File: src/rtl/rvc_asap_pkg.sv
// Shared types for the rvc_asap VGA memory path.
//   t_vga_arb_state : arbiter FSM states (idle / VGA burst in flight)
//   t_vga_arb_owner : which requester owns a memory slot
//   VGA_BURST_LEN   : words per scan-line burst (320 px / 32 px-per-word)
//   VGA_ADDR_W      : word address width of the VGA memory
package rvc_asap_pkg;
  typedef enum logic {ARB_IDLE, ARB_VGA_BURST} t_vga_arb_state;
  typedef enum logic {GNT_CORE, GNT_VGA} t_vga_arb_owner;
  localparam int VGA_BURST_LEN = 10;
  localparam int VGA_ADDR_W    = 14;
endpackage

File: src/rtl/rvc_asap_rr_arb2.sv
// Two-way round-robin grant with a LastGrant flop.
//   clk, rst            : clock, async active-high reset
//   en                  : arbitration allowed this cycle (transfer boundary)
//   req_core, req_vga   : requests
//   gnt_core, gnt_vga   : one-hot (or zero) grants, combinational
// On a tie the grant goes to whoever did not win last. Reset leaves
// LastGrant = CORE, so the VGA side wins the first tie.
module rvc_asap_rr_arb2
  import rvc_asap_pkg::*;
(
  input  logic clk,
  input  logic rst,
  input  logic en,
  input  logic req_core,
  input  logic req_vga,
  output logic gnt_core,
  output logic gnt_vga
);

  t_vga_arb_owner last_q, last_d;

  always_comb begin
    gnt_core = 1'b0;
    gnt_vga  = 1'b0;
    if (en) begin
      if (req_core && req_vga) begin
        gnt_vga  = (last_q == GNT_CORE);
        gnt_core = (last_q == GNT_VGA);
      end else begin
        gnt_core = req_core;
        gnt_vga  = req_vga;
      end
    end
    last_d = last_q;
    if (gnt_core)     last_d = GNT_CORE;
    else if (gnt_vga) last_d = GNT_VGA;
  end

  always_ff @(posedge clk or posedge rst) begin
    if (rst) last_q <= GNT_CORE;
    else     last_q <= last_d;
  end

endmodule

File: src/rtl/rvc_asap_5pl_vga_mem_arb.sv
// Arbiter sharing the single-port VGA memory between the core load/store
// port (single beats) and the VGA scan-out fetcher (BURST_LEN-word bursts).
//   Clock, Rst          : clock, async active-high reset
//   CoreReq* / CoreRsp* : core request (ready same cycle) and read response
//   VgaReq*  / VgaRsp*  : burst request and per-beat read responses
//   Mem*                : memory strobe/address/data, MemRdData 1 cycle later
//   CoreStallCnt        : saturating count of cycles the core was held off
// Arbitration happens only in ARB_IDLE; once a burst starts it runs for
// BURST_LEN consecutive cycles and cannot be preempted.
module rvc_asap_5pl_vga_mem_arb
  import rvc_asap_pkg::*;
#(
  parameter int ADDR_W      = VGA_ADDR_W,
  parameter int BURST_LEN   = VGA_BURST_LEN,
  parameter int STALL_CNT_W = 16
) (
  input  logic                   Clock,
  input  logic                   Rst,
  input  logic                   CoreReqValid,
  input  logic                   CoreReqWr,
  input  logic [ADDR_W-1:0]      CoreReqAddr,
  input  logic [31:0]            CoreReqWrData,
  input  logic [3:0]             CoreReqByteEn,
  output logic                   CoreReqReady,
  output logic                   CoreRspValid,
  output logic [31:0]            CoreRspData,
  input  logic                   VgaReqValid,
  input  logic [ADDR_W-1:0]      VgaReqAddr,
  output logic                   VgaReqReady,
  output logic                   VgaRspValid,
  output logic [31:0]            VgaRspData,
  output logic                   VgaRspLast,
  output logic                   MemEn,
  output logic                   MemWr,
  output logic [ADDR_W-1:0]      MemAddr,
  output logic [31:0]            MemWrData,
  output logic [3:0]             MemByteEn,
  input  logic [31:0]            MemRdData,
  output logic [STALL_CNT_W-1:0] CoreStallCnt
);

  localparam int CNT_W = $clog2(BURST_LEN);

  t_vga_arb_state         state_q, state_d;
  logic [CNT_W-1:0]       beat_cnt_q, beat_cnt_d;
  logic [ADDR_W-1:0]      addr_q, addr_d;
  logic                   rsp_core_q, rsp_core_d;
  logic                   rsp_vga_q, rsp_vga_d;
  logic                   rsp_last_q, rsp_last_d;
  logic [STALL_CNT_W-1:0] stall_q, stall_d;
  logic                   gnt_core, gnt_vga;

  // Rst gates the grant so combinational outputs drop with the reset edge,
  // not one clock later.
  rvc_asap_rr_arb2 u_rr (
    .clk      (Clock),
    .rst      (Rst),
    .en       ((state_q == ARB_IDLE) && !Rst),
    .req_core (CoreReqValid),
    .req_vga  (VgaReqValid),
    .gnt_core (gnt_core),
    .gnt_vga  (gnt_vga)
  );

  always_comb begin
    state_d      = state_q;
    beat_cnt_d   = beat_cnt_q;
    addr_d       = addr_q;
    rsp_core_d   = 1'b0;
    rsp_vga_d    = 1'b0;
    rsp_last_d   = 1'b0;
    CoreReqReady = 1'b0;
    VgaReqReady  = 1'b0;
    MemEn        = 1'b0;
    MemWr        = 1'b0;
    MemAddr      = '0;
    MemWrData    = '0;
    MemByteEn    = '0;
    case (state_q)
      ARB_IDLE: begin
        if (gnt_core) begin
          CoreReqReady = 1'b1;
          MemEn        = 1'b1;
          MemWr        = CoreReqWr;
          MemAddr      = CoreReqAddr;
          MemWrData    = CoreReqWrData;
          MemByteEn    = CoreReqByteEn;
          rsp_core_d   = !CoreReqWr;
        end else if (gnt_vga) begin
          // Beat 0 goes out in the grant cycle; BURST_LEN >= 2 so it is never last.
          VgaReqReady  = 1'b1;
          MemEn        = 1'b1;
          MemAddr      = VgaReqAddr;
          addr_d       = VgaReqAddr + ADDR_W'(1);
          beat_cnt_d   = CNT_W'(1);
          rsp_vga_d    = 1'b1;
          state_d      = ARB_VGA_BURST;
        end
      end
      ARB_VGA_BURST: begin
        MemEn      = 1'b1;
        MemAddr    = addr_q;
        addr_d     = addr_q + ADDR_W'(1);
        beat_cnt_d = beat_cnt_q + CNT_W'(1);
        rsp_vga_d  = 1'b1;
        if (beat_cnt_q == CNT_W'(BURST_LEN - 1)) begin
          rsp_last_d = 1'b1;
          beat_cnt_d = '0;
          state_d    = ARB_IDLE;
        end
      end
      default: state_d = ARB_IDLE;
    endcase

    stall_d = stall_q;
    if (CoreReqValid && !CoreReqReady && (stall_q != {STALL_CNT_W{1'b1}}))
      stall_d = stall_q + STALL_CNT_W'(1);
  end

  always_ff @(posedge Clock or posedge Rst) begin
    if (Rst) begin
      state_q    <= ARB_IDLE;
      beat_cnt_q <= '0;
      addr_q     <= '0;
      rsp_core_q <= 1'b0;
      rsp_vga_q  <= 1'b0;
      rsp_last_q <= 1'b0;
      stall_q    <= '0;
    end else begin
      state_q    <= state_d;
      beat_cnt_q <= beat_cnt_d;
      addr_q     <= addr_d;
      rsp_core_q <= rsp_core_d;
      rsp_vga_q  <= rsp_vga_d;
      rsp_last_q <= rsp_last_d;
      stall_q    <= stall_d;
    end
  end

  assign CoreRspValid = rsp_core_q;
  assign CoreRspData  = rsp_core_q ? MemRdData : 32'h0;
  assign VgaRspValid  = rsp_vga_q;
  assign VgaRspData   = rsp_vga_q ? MemRdData : 32'h0;
  assign VgaRspLast   = rsp_last_q;
  assign CoreStallCnt = stall_q;

endmodule

File: config.mk
export PLATFORM = asap7
export DESIGN_NAME = rvc_asap_5pl_vga_mem_arb
export DESIGN_NICKNAME = d
export VERILOG_FILES = /design/src/rtl/rvc_asap_pkg.sv /design/src/rtl/rvc_asap_rr_arb2.sv /design/src/rtl/rvc_asap_5pl_vga_mem_arb.sv
export SDC_FILE = /design/constraint.sdc
export NUM_CORES = 1
export LEC_CHECK = 0
export BUFFER_PORTS_ARGS = -buffer_cell BUFx2_ASAP7_75t_R
export CORE_AREA = 0.5 0.5 12.1 12.3
export CORNER = BC
export CTS_CLUSTER_SIZE = 25
export DETAILED_ROUTE_END_ITERATION = 7
export DIE_AREA = 0 0 12.6 12.8
export PLACE_DENSITY = 0.64
export SLEW_MARGIN = 20
export SYNTH_ARGS = -nofsm -noshare
export SYNTH_HDL_FRONTEND = slang
export SYNTH_SLANG_ARGS = --single-unit
File: constraint.sdc
# times in ps, capacitances in fF
create_clock -name Clock -period 793 [get_ports Clock]
set_clock_uncertainty 20 [all_clocks]
set_input_delay 158.6 -clock Clock [delete_from_list [all_inputs] [get_ports Clock]]
set_output_delay 158.6 -clock Clock [all_outputs]
set_load 1 [all_outputs]
### After elaboration in Yosys (flattened, before gate mapping)

Index checks and enable logic that the tools add are counted.

* flip-flop bits (word level): 39
* bits of input ports: 101
* output and inout bits: 137
* word-level logic and storage cells: 65

* add/subtract/negate cells: 4
* equality and inequality tests: 4
* muxes and demuxes: 38
* bitwise gates (word level): 2
* reductions and logical operators: 9

Operator list (count)
* 32-bit 2-to-1 mux: 4
* 14-bit 2-to-1 mux: 4
* 14-bit case mux with 2 select lines: 2
* 14-bit by 1-bit adder with 14-bit output (second input constant): 2
* 4-bit 2-to-1 mux: 5
* 1-bit 2-to-1 mux: 19
* 16-bit by 1-bit adder with 16-bit output (second input constant): 1
* 16-bit != test (second input constant): 1
* 4-bit case mux with 2 select lines: 1
* 1-bit case mux with 2 select lines: 3
* 4-bit by 1-bit adder with 4-bit output (second input constant): 1
* 4-bit == test (second input constant): 1
* 1-bit logical AND: 4
* 2-bit != test (second input constant): 2
* 1-bit logical NOT: 3
* 1-bit NOT: 2
* 2-bit AND reduction: 1
* 2-bit nonzero test: 1

### Logic depth before layout (Yosys ltp)

Gate-level depths: netlist of the first run.

* word-level depth: 8
* depth in mapped cells: 8
* gate-level depth less buffers: 7

### Cells and area by module

From an unflattened synthesis of the first run, not the netlist that was laid out.

* cells, all modules: 388
* area total of the unflattened synthesis: 47.195 µm²

Modules (own cells, without submodules)
* rvc_asap_5pl_vga_mem_arb: times used 1, cells each 378, area an instance 46.087 µm², seq. area each 14.405 µm²
* rvc_asap_rr_arb2: times used 1, cells each 10, area an instance 1.108 µm², seq. area each 0.379 µm²

### Worst setup path before layout of the first run

OpenSTA, ideal clock, no wires.

* path type: in2out
* from: in Rst
* to: out MemAddr[11]
* data arrival time: 363.9 ps
* data required time: 614.4 ps
* path slack: 250.5 ps
* stages: 6
* path buffers: 1
* cell sequence: INVx1 -> AND3x1 -> OAI21x1 -> INVx1 -> BUFx2 -> AO221x1

* word-level cells in the longest chain between the ends: 6
* elaborated cells on any way between the ends: 7
* those cells by class: mux: 5; reduce/logical: 2

RTL lines
* start: declaration: RTL line rvc_asap_5pl_vga_mem_arb.sv:18 `input logic Rst,`
* 1-bit logical NOT (no source line) *
* 1-bit logical AND *: RTL line rvc_asap_5pl_vga_mem_arb.sv:58 `.en ((state_q == ARB_IDLE) && !Rst),`
* 1-bit 2-to-1 mux: RTL line rvc_asap_rr_arb2.sv:25 `if (en) begin`
* 14-bit 2-to-1 mux: RTL line rvc_asap_5pl_vga_mem_arb.sv:89 `end else if (gnt_vga) begin`
* 14-bit 2-to-1 mux *: RTL line rvc_asap_5pl_vga_mem_arb.sv:81 `if (gnt_core) begin`
* 14-bit case mux with 2 select lines *: RTL line rvc_asap_5pl_vga_mem_arb.sv:79 `case (state_q)`
* end: declaration: RTL line rvc_asap_5pl_vga_mem_arb.sv:35 `output logic [ADDR_W-1:0] MemAddr,`

Mark *: on every way between the ends. The rest lies on a longest branch, timed or not.

### Final worst setup path of the first run

* from: in Rst
* to: out MemAddr[2]

The elaborated chain is that of the path after synthesis.

==> results of run 1 <==
[cell type report]
type | instances | area, um^2 | share of cell area
Tie cell | 39 | 1.706 | 0.02505
Timing Repair Buffer | 239 | 17.45 | 0.2563
Tap cell | 86 | 2.508 | 0.03682
Multi-Input combinational cell | 284 | 29.06 | 0.4267
Clock buffer | 6 | 0.5832 | 0.008563
Clock inverter | 2 | 0.1458 | 0.002141
Sequential cell | 39 | 14.78 | 0.2171
Inverter | 42 | 1.866 | 0.02740
[final timing paths]
| path | from | to | slack, ps | cells after the start |
|---|---|---|---|---|
| max | Rst | MemAddr[2] | 248 | 7 |
| min | addr_q[4]$_DFFE_PP0P_ | addr_q[4]$_DFFE_PP0P_ | 18 | 1 |
| max reg2reg | state_q$_DFF_PP0_ | CoreStallCnt[13]$_DFFE_PP0P_ | 443 | 7 |
| min reg2reg | addr_q[4]$_DFFE_PP0P_ | addr_q[4]$_DFFE_PP0P_ | 18 | 1 |
| max in group asynchronous | Rst | addr_q[4]$_DFFE_PP0P_ | 601 | 3 |
| min in group asynchronous | Rst | u_rr.last_q$_DFFE_PP0P_ | 125 | 3 |
[synth_stat cells, types with 5 or more instances]
master and count:
AND2x2 118, INVx1 40, DFFASRHQNx1 39, BUFx2 19
NOR2x1 19, AO21x1 17, OR3x1 15, AND3x1 14
AOI21x1 10, OAI21x1 10, AO221x1 9, XNOR2x2 9
NAND2x1 8, AND4x1 5, AO222x2 5, OA211x2 5
OR2x2 5, OR4x1 5
[power by group]
part	internal [mW]	switching (mW)
combinational	0.171	0.150
clock	0.0181	0.0257
sequential	0.108	0.0270
total	0.297	0.202
[sequential cells by signal, indices dropped and copies added, names as in the netlist]
name	flops
CoreStallCnt	16
addr_q	14
beat_cnt_q	4
CoreRspValid	1
VgaRspLast	1
VgaRspValid	1
state_q	1
u_rr.last_q	1
[per-layer routing]
layer  share of wire  track usage
M7                 0            0
M6                 0            0
M5             0.057      0.03353
M4              0.11      0.03596
M3              0.46       0.1921
M2              0.37       0.2183
[metrics by stage]
stage	power [mW]	worst slack, ps	instances	hold slack (ps)
final	0.4992	247.7	737	18.48
after CTS	0.5012	251.9	737	19.01
after global routing	0.5209	236.4	737	20.99
after floorplan	0.3756	250.5	426	17.23
after global placement	0.4554	257.8	729	18.17
after detailed placement	0.4581	252.2	729	18.89
[worst register-to-register path, delay by kind of cell, from the launching register on]
kind / cells / stage delay (ps)
xor+xnor: 1 / 22
buf+inv: 3 / 140
flops: 1 / 41
simple gates: 3 / 115
[cell families (layout without fill, tap and decap cells)]
kind of cell	count (synthesis)	after routing	share of synthesized area
compound gates	67	67	0.1708
other cells	1	39	0.0009217
simple gates	201	201	0.3859
buf+inv	64	289	0.07527
flops	39	39	0.3115
xor+xnor	16	16	0.05561
==> summary.md, run 1 <==
| Metric | Value |
|---|---|
| Status | `finished, final reports clean` |
| Area after DPL | `~67 um^2` |
| Setup crit end kind | `primary output` |
| Die Ht | `12.80 um` |
| M3 routed WL | `604 um` |
| Post-CTS setup buffers | `0` |
| Die X | `between 10 and 15 um` |
| Max-slew violation count | `0` |
| Fillers | `~720` |
| Critical path cell sequence | `BUFx2 > INVx1 > AND3x1 > OAI21x1 > INVx1 > AO222x2 > BUFx2` |
| CP max-delay cell | `INVx1` |
| DR DRC count | `0` |
| Fin crit share | `0.6876` |
| TritonCTS clock tree | `built` |
| Synth async-reset ratio | `1.000` |
| DP HPWL | `1.042 mm` |
| All-layer global routing usage | `0.09795` |
| Worst Path Max Fanout | `24` |
| Initial Util | `0.3537` |
| Num rows | `between 40 and 50` |
| Vias | `4,685` |
| Most used DFF post-synth | `DFFASRHQNx1` |
| CTS Hold Bufs | `0` |
| Dominant cell type by area after synthesis | `DFFASRHQNx1` |
| Clk sink count | `39` |
| Post_cts resized | `0` |
| Worst-skew pair later-pin latency | `42 ps` |
| Fraction of layout cells with a size suffix above 1 | `0.6206` |
| H-tree depth | `2` |
| Register clock-pin slew on the reported worst setup and hold paths | `between 15 and 20 ps` |
| Mapped Cells | `388` |
| Vias in the first global route | `roughly 4,400` |
| Crit start category | `input port` |
| IO Port Bufs | `between 200 and 250` |
| Num CTS Buffers | `5` |
| DIE AREA | `between 150 and 200 um^2` |
| Worst Hold Class | `reg -> reg` |
| Max-cap violations | `0` |
| Leakage | `41.10 nW` |
| First-pass GRT wire length | `2.088 mm` |
| Seq/Total Area, Yosys | `0.3115` |
| Largest net degree at the start of global routing | `55` |
| Most common library cell in the layout ignoring fill and taps | `BUFx2` |
| Post-layout minimum cycle time | `~550 ps` |
| Power Density | `7330 nW/um^2` |
| Worst Path Buf+Inv | `4` |
| Final Setup Violations | `0` |
| DRT Pass-1 Iters | `4` |
| Synth top area cells | `DFFASRHQNx1, AND2x2, INVx1` |
| Antenna Nets Post-Route | `0` |
| WL per Instance | `~1.8 um` |
| Yosys warns | `1` |
| Core area | `134.2 um^2` |
| Most frequent cells in the layout | `BUFx2, AND2x2, INVx1` |
| RSZ-0062 raised after global routing | `no` |
| Post-synth top area share | `0.3115` |
| Library cells used by synthesis | `41` |
| Maximum clock rate | `1834 MHz` |
| Post-route setup TNS | `0 ps` |
| Peak supply drop | `2.225 mV` |
| Yosys reg bits | `39` |
| Diode count | `0` |
| Synth-to-layout area growth | `43.50%` |
| I/O Pins | `around 240` |
| Post-synthesis cell area | `47.46 um^2` |
| Worst EP required | `614 ps` |
| WL final | `about 1.3 mm` |
| M2 WL | `480 um` |
| Worst slew margin | `0.5372` |
| CP delay by family, top | `buffers and inverters` |
| Placer Congestion | `0.6014` |
| Post-DR vias/cell | `6.357` |
| CP peak stage delay | `71 ps` |
| Final instance area | `68.10 um^2` |
| Final #Nets | `751` |
| CTS Buffer Depth | `2` |
| Iter 0 DRT Violations | `a little under 100` |
| Routed wl M4 | `148 um` |
| Root Buffer | `BUFx4` |
| Finished Core Util | `0.5076` |
| Total grt overflow | `0` |
| WP data arrival | `between 300 and 400 ps` |
| CP Class | `in -> out` |
| Post-Syn Area per Cell | `0.1223 um^2` |
| Final hold violation count | `0` |
| Worst-margin pin slew | `between 100 and 150 ps` |
No activity file was read; power rests on OpenSTA's default activity.
==> inputs of run 2 (changes only) <==
Clock period 793 ps to 505 ps, I/O delays scaled along.
==> run 2 against run 1 <==
Compared with the run above: die area stayed put; critical path depth unchanged; first-iteration DRC count rose by 14%; combinational power rose by 57%; wire length shrank 0.23%; total power rose by 60%; utilization grew 0.14 points; via count down 1.6%; sequential cell count unchanged; cell count is the same; critical endpoint unchanged; highest routed layer unchanged.
==> summary.md, run 2 (synthesized netlist as in run 1, its figures left out) <==
| Metric | Value |
|---|---|
| Finished Layout Cells | `737` |
| CTS Hold Bufs | `0` |
| Synth-to-layout area growth | `43.90%` |
| Core area | `~130 um^2` |
| CP Class | `in -> out` |
| Worst slew margin | `0.5424` |
| Setup crit end kind | `primary output` |
| Worst-margin pin slew | `146.4 ps` |
| Post-DR vias/cell | `between 6 and 7` |
| Final hold violation count | `0` |
| DR DRC count | `0` |
| Power Density | `11,670 nW/um^2` |
| Die X | `12.60 um` |
| Largest net degree at the start of global routing | `55` |
| Vias in the first global route | `4,406` |
| Peak supply drop | `3.882 mV` |
| Root Buffer | `BUFx4` |
| Most common library cell in the layout ignoring fill and taps | `BUFx2` |
| All-layer global routing usage | `0.09736` |
| Total grt overflow | `0` |
| RSZ-0062 raised after global routing | `no` |
| Fin crit share | `0.8472` |
| Diode count | `0` |
| Placer Congestion | `0.6108` |
| Num rows | `43` |
| CTS Buffer Depth | `2` |
| IO Port Bufs | `around 240` |
| Final Setup Violations | `0` |
| Worst Hold Class | `reg -> reg` |
| Worst-skew pair later-pin latency | `roughly 43 ps` |
| WL per Instance | `1.769 um` |
| Final #Nets | `751` |
| Post_cts resized | `0` |
| Post-layout minimum cycle time | `427.8 ps` |
| Vias | `4,608` |
| Iter 0 DRT Violations | `113` |
| Final WS setup | `between 70 and 80 ps` |
| WP data arrival | `307 ps` |
| Crit start category | `input port` |
| Total power | `roughly 800 uW` |
| DP HPWL | `1.055 mm` |
| Fraction of layout cells with a size suffix above 1 | `0.6206` |
| I/O Pins | `238` |
| Post-CTS setup buffers | `0` |
| Initial Util | `0.3537` |
| TritonCTS clock tree | `built` |
| H-tree depth | `2` |
| Register clock-pin slew on the reported worst setup and hold paths | `between 15 and 20 ps` |
| Post-route setup TNS | `0 ps` |
| First-pass GRT wire length | `2.095 mm` |
| DIE AREA | `161.3 um^2` |
| Status | `finished, final reports clean` |
| Maximum clock rate | `2337 MHz` |
| WL final | `~1.3 mm` |
| Worst Path Max Fanout | `24` |
| Clk sink count | `39` |
| Most frequent cells in the layout | `BUFx2, AND2x2, INVx1` |
| Number of flip-flops in the largest register | `16` |
| DRT Pass-1 Iters | `4` |
| Max-slew violation count | `0` |
| Setup slack at placement | `78.45 ps` |
| Max-cap violations | `0` |
| Dpl cells | `729` |
| Worst EP required | `~380 ps` |
| Num CTS Buffers | `5` |
| Die Ht | `12.80 um` |
| Leakage | `41.32 nW` |
| Antenna Nets Post-Route | `0` |
## run 2: cell types whose count changed in the layout (fill, tap and decap cells not counted)
cell | previous run | this run
BUFx12 | 0 | 1
BUFx2 | 238 | 237
INVx3 | 2 | 0
INVx4 | 0 | 2
## run 2: layout make-up
| class | instances | area (um^2) |
|---|---|---|
| timing repair buffer | 239 | 17.45 |
| tap | 86 | 2.508 |
| inverter | 42 | 1.866 |
| multi-input combinational | 284 | 29.06 |
| tie | 39 | 1.706 |
| sequential | 39 | 14.78 |
| clock inverter | 2 | 0.1750 |
| clock buffer | 6 | 0.7436 |
| fill | 709 | 65.87 |
## run 2: stage by stage
stage / area, um^2 / hold WS, ps / utilization
3_5_place_dp: 67.37 / 18.47 / 0.5022
2_1_floorplan: 49.12 / 17.23 / -
4_1_cts: 68.29 / 18.59 / 0.5090
5_1_grt: 68.29 / 20.92 / 0.5090
3_3_place_gp: 67.37 / 18.72 / 0.5022
6_report: 68.29 / 18.78 / 0.5090
## run 2: worst paths after layout
check                           slack, ps                  start  cells after the start                      endpoint
worst min-delay path                   19  addr_q[4]$_DFFE_PP0P_                      1         addr_q[4]$_DFFE_PP0P_
min in group asynchronous              69                    Rst                      3  CoreStallCnt[15]$_DFFE_PP0P_
worst min register to register         19  addr_q[4]$_DFFE_PP0P_                      1         addr_q[4]$_DFFE_PP0P_
max in group asynchronous             371                    Rst                      3         addr_q[7]$_DFFE_PP0P_
worst max register to register        201      state_q$_DFF_PP0_                      6  CoreStallCnt[13]$_DFFE_PP0P_
worst max-delay path                   77                    Rst                      7                    MemAddr[2]
## run 2: layer usage
metal,vias to the layer above,global-route usage,routed length (um)
M3,408,0.1976,615
M4,114,0.03474,146
M2,2320,0.2124,477
M7,-,0,0
M5,0,0.03041,65
M6,0,0,0
M1,1766,-,-
## run 2: where the power goes
group	internal, mW	switching (mW)	total (mW)
logic	0.267	0.234	0.502
clock network	0.0396	0.0426	0.0822
registers	0.169	0.0437	0.213
total	0.476	0.321	0.797
## run 2: critical path: stages
cell and delay [ps]:
BUFx2 13, INVx1 8, AND3x1 23, OAI21x1 30, INVx1 72, AO222x2 38, BUFx2 14
==> inputs of run 3 (changes only) <==
Settings changed: PLACE_DENSITY 0.64 to 0.67.
Clock period 505 ps to 343 ps, I/O delays scaled along.
==> run 3 against run 2 <==
Compared with the run above: clock power up 33%; sequential share of layout area down 0.19 points; register-to-register slack worse by 140 ps; die area unchanged; global-route usage about the same; setup slack worse by 61 ps; sequential cell count unchanged; worst hold slack worse by 6.4 ps; via count up 0.93%; critical path type is now reg -> out; largest cell class unchanged.
==> summary.md, run 3 (synthesized netlist as in run 1, its figures left out) <==
| Metric | Value |
|---|---|
| WL per Instance | `1.747 um` |
| Post_cts resized | `0` |
| Die Ht | `12.80 um` |
| TritonCTS clock tree | `built` |
| Die X | `12.60 um` |
| All-layer global routing usage | `0.09770` |
| Num rows | `43` |
| DP HPWL | `approximately 1.1 mm` |
| Root Buffer | `BUFx4` |
| WL final | `1.300 mm` |
| WP data arrival | `238 ps` |
| Worst EP required | `254 ps` |
| Register clock-pin slew on the reported worst setup and hold paths | `a little under 20 ps` |
| Fin crit share | `0.9527` |
| M3 routed WL | `596 um` |
| Max-slew violation count | `0` |
| Core area | `134.2 um^2` |
| Routed wl M4 | `149 um` |
| First-pass GRT wire length | `2.085 mm` |
| Iter 0 DRT Violations | `116` |
| Antenna Nets Post-Route | `0` |
| Crit start category | `register` |
| Power Density | `17,020 nW/um^2` |
| DRT Pass-1 Iters | `4` |
| DIE AREA | `161.3 um^2` |
| Most common library cell in the layout ignoring fill and taps | `BUFx2` |
| Dpl cells | `736` |
| Setup crit end kind | `primary output` |
| Synth-to-layout area growth | `45.19%` |
| Post-layout minimum cycle time | `about 330 ps` |
| Maximum clock rate | `3060 MHz` |
| Peak supply drop | `5.480 mV` |
| Multi-input combinational cell area | `between 20 and 30 um^2` |
| Worst-skew pair later-pin latency | `44 ps` |
| Post-route setup TNS | `0 ps` |
| Leakage | `41.99 nW` |
| Fillers | `about 700` |
| Vias in the first global route | `4,476` |
| H-tree depth | `2` |
| Finished Layout Cells | `744` |
| Area after DPL | `68.12 um^2` |
| Post-CTS setup buffers | `0` |
| Fraction of layout cells with a size suffix above 1 | `0.6261` |
| Status | `finished, final reports clean` |
| RSZ-0062 raised after global routing | `no` |
| Largest net degree at the start of global routing | `40` |
| IO Port Bufs | `237` |
| Max-cap violations | `0` |
| Number of flip-flops in the largest register | `16` |
| Worst-margin pin slew | `approximately 150 ps` |
| Final hold violation count | `0` |
| Worst Path Max Fanout | `33` |
| M2 WL | `483 um` |
| Worst slew margin | `0.5376` |
| Total grt overflow | `0` |
| Final instance area | `68.91 um^2` |
| I/O Pins | `approximately 240` |
| Post-DR vias/cell | `6.251` |
| Final #Nets | `758` |
| Clk sink count | `39` |
| Worst Hold Class | `in -> reg` |
| Most frequent cells in the layout | `BUFx2, AND2x2, DFFASRHQNx1, TIEHIx1, INVx1` |
| Register Area | `14.78 um^2` |
| Final WS setup | `between 15 and 20 ps` |
| CP Class | `reg -> out` |
| Initial Util | `0.3537` |
| Diode count | `0` |
| Vias | `4,651` |
| Final Setup Violations | `0` |
| Placer Congestion | `0.6119` |
| Setup slack at placement | `39.42 ps` |
| DR DRC count | `0` |
| CTS Hold Bufs | `0` |
| Num CTS Buffers | `5` |
| CTS Buffer Depth | `2` |
==> run 3: cell count changes in the layout (fill, tap and decap cells not counted) <==
| cell | change |
|---|---|
| BUFx12 | -1 |
| BUFx3 | +5 |
| BUFx6f | +2 |
| INVx1 | -1 |
| INVx2 | +1 |
| INVx3 | +1 |
| INVx4 | -2 |
| INVx5 | +2 |
==> run 3: path summary, 6_finish.rpt <==
kind	start	end	slack [ps]	cells after the start
worst max-delay path	u_rr.last_q$_DFFE_PP0P_	MemWrData[18]	16	6
worst min register to register	addr_q[4]$_DFFE_PP0P_	addr_q[4]$_DFFE_PP0P_	19	1
worst min-delay path	CoreReqWr	CoreRspValid$_DFF_PP0_	12	2
max in group asynchronous	Rst	addr_q[5]$_DFFE_PP0P_	246	3
min in group asynchronous	Rst	CoreStallCnt[0]$_DFFE_PP0P_	34	3
worst max register to register	state_q$_DFF_PP0_	addr_q[7]$_DFFE_PP0P_	61	7
==> run 3: routing by layer <==
metal | vias to the layer above | share of wire | track usage
M4 | 120 | 0.11 | 0.03547
M5 | 0 | 0.053 | 0.03691
M3 | 379 | 0.46 | 0.1869
M6 | 0 | 0 | 0
M2 | 2370 | 0.37 | 0.2207
M7 | - | 0 | 0
M1 | 1782 | - | -
==> run 3: where the power goes <==
group	switching [mW]	internal, mW	leakage [nW]
clock network	0.0676	0.0415	0.593
registers	0.0640	0.249	4.53
logic	0.346	0.404	36.9
==> run 3: area by class of cell <==
class                   instances  share of cell area
inverters                      42             0.02730
tie cells                      39             0.02476
flip-flops and latches         39              0.2146
clock buffers                   5            0.007406
multi-input cells             284              0.4217
repair buffers                246              0.2639
well taps                      86             0.03639
clock inverters                 3            0.004020
==> run 3: worst max-delay path, stage by stage (launching register included) <==
cell and delay, ps:
DFFASRHQNx1 52, AND2x2 21, OR4x2 37, INVx2 8, BUFx3 28, AND2x2 24, BUFx2 13
==> run 3: per-stage QoR <==
step | hold WS (ps) | utilization | power [mW]
2_1_floorplan | 17.23 | - | 0.8682
3_3_place_gp | 18.01 | 0.5077 | 1.063
3_5_place_dp | 18.70 | 0.5077 | 1.070
4_1_cts | 12.12 | 0.5136 | 1.178
5_1_grt | 11.48 | 0.5136 | 1.223
6_report | 12.36 | 0.5136 | 1.173
